[config.mk]
export PLATFORM = asap7
export DESIGN_NAME = clock_time_ctrl
export DESIGN_NICKNAME = d
export VERILOG_FILES = /design/src/rtl/clock_time_ctrl_pkg.sv /design/src/rtl/clock_time_ctrl_mod_counter.sv /design/src/rtl/clock_time_ctrl.sv
export SDC_FILE = /design/constraint.sdc
export NUM_CORES = 1
export LEC_CHECK = 0
export BUFFER_PORTS_ARGS = -buffer_cell BUFx2_ASAP7_75t_R
export CORE_ASPECT_RATIO = 1.5
export CORE_MARGIN = 1
export CORE_UTILIZATION = 60
export CORNER = TC
export CTS_CLUSTER_SIZE = 24
export DETAILED_ROUTE_END_ITERATION = 8
export GPL_TIMING_DRIVEN = 0
export PLACE_DENSITY = 0.86
export SLEW_MARGIN = 10
export SYNTH_ARGS = -nofsm -noshare
export SYNTH_HDL_FRONTEND = slang
export SYNTH_SLANG_ARGS = --single-unit
[constraint.sdc]
# times in ps, capacitances in fF
create_clock -name clk -period 880 [get_ports clk]
set_input_delay 0 -clock clk [delete_from_list [all_inputs] [get_ports clk]]
set_output_delay 0 -clock clk [all_outputs]
set_load 5 [all_outputs]
[src/rtl/clock_time_ctrl_pkg.sv]
// Shared definitions for the clock timekeeping sequencer: mode encodings,
// field moduli/maxima and the 24 h -> 12 h display mapping.
package clock_time_ctrl_pkg;

   localparam int FIELD_W  = 6;
   localparam int HOUR12_W = 4;

   localparam int HOURS_PER_DAY_DEF = 24;
   localparam int MIN_PER_HOUR_DEF  = 60;
   localparam int SEC_PER_MIN_DEF   = 60;

   localparam int HOUR_MAX = HOURS_PER_DAY_DEF - 1;
   localparam int MIN_MAX  = MIN_PER_HOUR_DEF - 1;
   localparam int SEC_MAX  = SEC_PER_MIN_DEF - 1;

   typedef enum logic [1:0] {
      MODE_RUN     = 2'd0,
      MODE_SET_HR  = 2'd1,
      MODE_SET_MIN = 2'd2,
      MODE_SET_SEC = 2'd3
   } mode_t;

   // 0 -> 12, 1..12 unchanged, 13..23 -> hour-12
   function automatic logic [HOUR12_W-1:0] to_hour12(input logic [FIELD_W-1:0] h);
      logic [FIELD_W-1:0] tmp;
      tmp = h - FIELD_W'(12);
      if (h == '0)
         return HOUR12_W'(12);
      else if (h <= FIELD_W'(12))
         return h[HOUR12_W-1:0];
      else
         return tmp[HOUR12_W-1:0];
   endfunction

endpackage

[src/rtl/clock_time_ctrl_mod_counter.sv]
// Modulo-MOD up counter used for the second, minute and hour fields.
//   clk, reset : clock, async active-low reset (value -> 0)
//   clr        : synchronous clear, has priority over inc
//   inc        : advance by one, wrapping to 0 after MOD-1
//   value      : registered count
//   wrap       : count is at (or beyond) its terminal value, i.e. the next
//                inc wraps; the controller gates it with its own inc
module mod_counter #(
   parameter int WIDTH = 6,
   parameter int MOD   = 60
) (
   input  logic             clk,
   input  logic             reset,
   input  logic             clr,
   input  logic             inc,
   output logic [WIDTH-1:0] value,
   output logic             wrap
);

   localparam logic [WIDTH-1:0] MAXV = WIDTH'(MOD - 1);

   // out-of-range values behave as the maximum so they wrap to 0 next inc
   assign wrap = (value >= MAXV);

   always_ff @(posedge clk or negedge reset) begin
      if (!reset)
         value <= '0;
      else if (clr)
         value <= '0;
      else if (inc)
         value <= wrap ? '0 : value + WIDTH'(1);
   end

endmodule

[src/rtl/clock_time_ctrl.sv]
// Timekeeping sequencer: owns hour/minute/second, steps them on tick_1hz in
// RUN, and walks a button-driven SET flow (hour, minute, seconds-clear).
//   clk, reset : clock, async active-low reset
//   tick_1hz   : one-clk pulse per second
//   btn_mode   : advance mode (wins over btn_up in the same cycle)
//   btn_up     : increment selected field / clear seconds
//   hour/minute/second : registered time, 24 h
//   hour12     : registered 12 h display hour (1..12)
//   mode       : current mode (mode_t encoding)
//   blink      : field-blink enable, 0 in RUN
//   day_wrap   : one-clk pulse on 23:59:59 -> 00:00:00 in RUN
//
// state        | meaning
// MODE_RUN     | time advances on tick_1hz, btn_up ignored
// MODE_SET_HR  | time halted, btn_up increments hour (no carry)
// MODE_SET_MIN | time halted, btn_up increments minute (no carry)
// MODE_SET_SEC | time halted, btn_up clears second
module clock_time_ctrl
   import clock_time_ctrl_pkg::*;
#(
   parameter int HOURS_PER_DAY = HOURS_PER_DAY_DEF,
   parameter int MIN_PER_HOUR  = MIN_PER_HOUR_DEF,
   parameter int SEC_PER_MIN   = SEC_PER_MIN_DEF
) (
   input  logic                clk,
   input  logic                reset,
   input  logic                tick_1hz,
   input  logic                btn_mode,
   input  logic                btn_up,
   output logic [FIELD_W-1:0]  hour,
   output logic [FIELD_W-1:0]  minute,
   output logic [FIELD_W-1:0]  second,
   output logic [HOUR12_W-1:0] hour12,
   output logic [1:0]          mode,
   output logic                blink,
   output logic                day_wrap
);

   mode_t state, state_nxt;
   logic  sec_inc, sec_clr, min_inc, hour_inc;
   logic  sec_wrap, min_wrap, hour_wrap;
   logic  blink_nxt;
   logic  day_wrap_nxt;
   logic [FIELD_W-1:0] hour_nxt;

   always_ff @(posedge clk or negedge reset) begin
      if (!reset)
         state <= MODE_RUN;
      else
         state <= state_nxt;
   end

   always_comb begin
      state_nxt    = state;
      sec_inc      = 1'b0;
      sec_clr      = 1'b0;
      min_inc      = 1'b0;
      hour_inc     = 1'b0;
      day_wrap_nxt = 1'b0;
      case (state)
         MODE_RUN: begin
            // a mode press does not swallow a coincident tick
            sec_inc      = tick_1hz;
            min_inc      = tick_1hz && sec_wrap;
            hour_inc     = tick_1hz && sec_wrap && min_wrap;
            day_wrap_nxt = tick_1hz && sec_wrap && min_wrap && hour_wrap;
            if (btn_mode)
               state_nxt = MODE_SET_HR;
         end
         MODE_SET_HR: begin
            if (btn_mode)
               state_nxt = MODE_SET_MIN;
            else
               hour_inc = btn_up;
         end
         MODE_SET_MIN: begin
            if (btn_mode)
               state_nxt = MODE_SET_SEC;
            else
               min_inc = btn_up;
         end
         MODE_SET_SEC: begin
            if (btn_mode)
               state_nxt = MODE_RUN;
            else
               sec_clr = btn_up;
         end
         default: state_nxt = MODE_RUN;
      endcase

      if (state_nxt == MODE_RUN)
         blink_nxt = 1'b0;
      else if (state_nxt != state)
         blink_nxt = 1'b1;
      else if (tick_1hz)
         blink_nxt = ~blink;
      else
         blink_nxt = blink;

      // mirrors the hour counter's update so hour12 lands in the same cycle
      if (hour_inc)
         hour_nxt = hour_wrap ? '0 : hour + FIELD_W'(1);
      else
         hour_nxt = hour;
   end

   mod_counter #(.WIDTH(FIELD_W), .MOD(SEC_PER_MIN)) u_sec (
      .clk   (clk),
      .reset (reset),
      .clr   (sec_clr),
      .inc   (sec_inc),
      .value (second),
      .wrap  (sec_wrap)
   );

   mod_counter #(.WIDTH(FIELD_W), .MOD(MIN_PER_HOUR)) u_min (
      .clk   (clk),
      .reset (reset),
      .clr   (1'b0),
      .inc   (min_inc),
      .value (minute),
      .wrap  (min_wrap)
   );

   mod_counter #(.WIDTH(FIELD_W), .MOD(HOURS_PER_DAY)) u_hour (
      .clk   (clk),
      .reset (reset),
      .clr   (1'b0),
      .inc   (hour_inc),
      .value (hour),
      .wrap  (hour_wrap)
   );

   always_ff @(posedge clk or negedge reset) begin
      if (!reset) begin
         blink    <= 1'b0;
         day_wrap <= 1'b0;
         hour12   <= HOUR12_W'(12);
      end else begin
         blink    <= blink_nxt;
         day_wrap <= day_wrap_nxt;
         hour12   <= to_hour12(hour_nxt);
      end
   end

   assign mode = state;

endmodule

==> impl_metrics.ini <==
[global_route]
grt_pass1_vias = 1425
grt_start_max_net_pins = 25
grt-ovfl-total = 0
grt_pass1_wl_um = 612
grt.total_usage_pct = 7.05

[critical_path]
path_class = reg2reg
cp.arrival_ps = 386
r2r-end = hour12[3]
endpoint_kind = flip-flop
rr_startpoint = u_min.value[3]
critPathRequiredTime_ps = 915
cp_max_fo = 9
crit_path_start_kind = flip-flop
worstRegToRegCells = 7
reg2reg_slack_ps = 529

[cells_and_area]
finalInstanceArea_um2 = 26.8
nNetsFinal = 222
antennaDiodeCount = 0
final_layout_size_suffix_gt1_share_pct = 37.5
area_delta_synth_final_pct = 26.1
utilization_pct = 79.4

[synth]
ys_ff_latch = 24
ys.flop_type = DFFASRHQNx1
yosysTopAreaCell = DFFASRHQNx1
yosysTopAreaCellShare_pct = 42.8
syn_inst = 153
ys_async_sr_fraction_pct = 100
synth.area.top_cells = DFFASRHQNx1 43%, AO21x1 7.0%, INVx1 5.8%
yosysSeqAreaShare_pct = 42.8
synthTopCellsByCount = 28 x INVx1, 24 x DFFASRHQNx1, 17 x AO21x1
syn_area_um2 = 21.2
synth_warnings = 1
synth_most_common_cell = INVx1
synth_cell_types = 32
avgSynthCellArea_um2 = 0.139

[sta]
rsz0062_at_grt = false
slew_headroom_pct = 65.5
slew_violations = 0
fin_skew_ps = 4.30
setup_viol_count_final = 0
hold_slack_ps = 2.64
fin_crit_sh_pct = 39.9
period_needed_ps = 351
setup_tns_ps = 0
final-hold-violation-count = 0
worst_pin_slew_ps = 110
fmax_mhz = 2850

[cts]
cts_tree = built
htreeDepth = 1
cts_resized = 0
clk_latency_ps = 49
cts_made_buffers = 3
cts.sinks = 24
cts_root_buffer = BUFx2
clk_pin_slew_worst_paths_ps = 40
cts_buffer_depth = 2

[floorplan]
placeableCoreArea_um2 = 33.7
die_h_um = 9.29
fp.dieW_um = 6.86
row_count = 26
initial_core_util_pct = 63.0
fp.dieArea_um2 = 63.7
io_pins = 31

[routing]
dr.pass1.iters = 3
vias = 1625
wirelength_um = 379
route.antenna.remaining_nets = 0
routed_via_density = 6.06
drc = 0
wl_per_cell_um = 1.41
drtIter0Drc = 20

[power_and_ir_drop]
powerDensity_mw_per_mm2 = 6250
leakagePower_nw = 19.4
irDropWorstVdd_v = 0.00252

[placed_design]
place_hpwl_um = 304
io_buffer_count = 30
gp_congestion = 0.543
place_area_um2 = 26.0

[worst_hold_path]
hp-class = in2async

[run_status]
status = finished clean

[job]
max_cap_violations = 0
[where the power goes]
| group | total [W] | internal, W | switching [W] |
|---|---|---|---|
| Sequential | 0.0000566 | 0.0000438 | 0.0000128 |
| Clock | 0.0000169 | 0.00000734 | 0.00000960 |
| Combinational | 0.0000939 | 0.0000398 | 0.0000540 |
[cell type report]
class | count | area, um^2
repair buffers | 36 | 2.62
tie cells | 24 | 1.05
plain buffers | 5 | 0.510
multi-input cells | 94 | 10.3
inverters | 29 | 1.28
fillers | 171 | 6.95
well taps | 52 | 1.52
flip-flops and latches | 24 | 9.10
clock buffers | 4 | 0.394
[flip-flops by register name, summed over array words and instances, names as in the netlist]
name	cells
day_wrap	1
u_sec.value	6
hour12	2
u_hour.value	6
mode	2
blink	1
u_min.value	6
[layout by cell type, fill, tap and decap left out, drive strengths merged]
cell type,n
AOI211,1
AO31,1
OA21,11
AO211,2
OR4,5
NAND2,4
NAND3,1
OAI21,3
DFFASRHQN,24
OA22,1
XNOR2,4
BUF,45
OR2,3
INV,29
AND3,6
OR3,6
AO32,2
NOR2,4
AND4,6
OA211,2
AND2,8
AO21,17
AO221,1
OAI22,1
NOR3,1
AOI21,1
TIEHI,24
OA221,1
OR5,2
[stage by stage]
step | total power, W | setup WS (ps) | cells
floorplan | 0.000130 | 546 | 176
global placement | 0.000149 | 544 | 258
detailed placement | 0.000151 | 539 | 258
CTS | 0.000168 | 531 | 268
global route | 0.000173 | 522 | 268
finish | 0.000167 | 529 | 268
[logic make-up (layout without fill, tap and decap cells)]
group	after synthesis	after routing	synth area share (%)
other	1	24	0.206
and+or+nand+nor	46	46	21.6
buffers and inverters	34	74	8.44
AOI/OAI and AO/OA	44	44	24.0
DFF	24	24	42.8
xor gates and xnor gates	4	4	3.02
[metal layers]
layer / vias to the layer above / routed length [um] / global-route usage [%]
M1: 626 / - / -
M2: 884 / 131 / 14.2
M3: 96 / 212 / 16.2
M4: 19 / 23 / 1.53
M5: 0 / 12 / 2.00
M6: 0 / 0 / 0
M7: - / 0 / 0
[worst max-delay path: stages (launching register included)]
cell and delay (ps):
DFFASRHQNx1 86, OR3x1 46, AO21x1 25, BUFx2 31
OA21x2 36, OR5x1 62, NAND2x2 18, AO211x2 29
[worst max path at each step]
stage / from / end / slack (ps) / depth (start not counted)
6_report: u_min.value[3] / hour12[3] / 529 / 7
5_1_grt: u_min.value[3] / hour12[3] / 522 / 7
2_1_floorplan: mode[1] / hour12[3] / 546 / 6
3_5_place_dp: u_min.value[3] / hour12[3] / 539 / 7
3_3_place_gp: u_min.value[3] / hour12[3] / 544 / 7
4_1_cts: u_min.value[3] / hour12[3] / 531 / 7
[timing repair]
action,CTS,global route
setup buffers,0,0
hold buffers,6,0
endpoints found under the hold margin,29,0
Power figures use the tool's default switching activity.
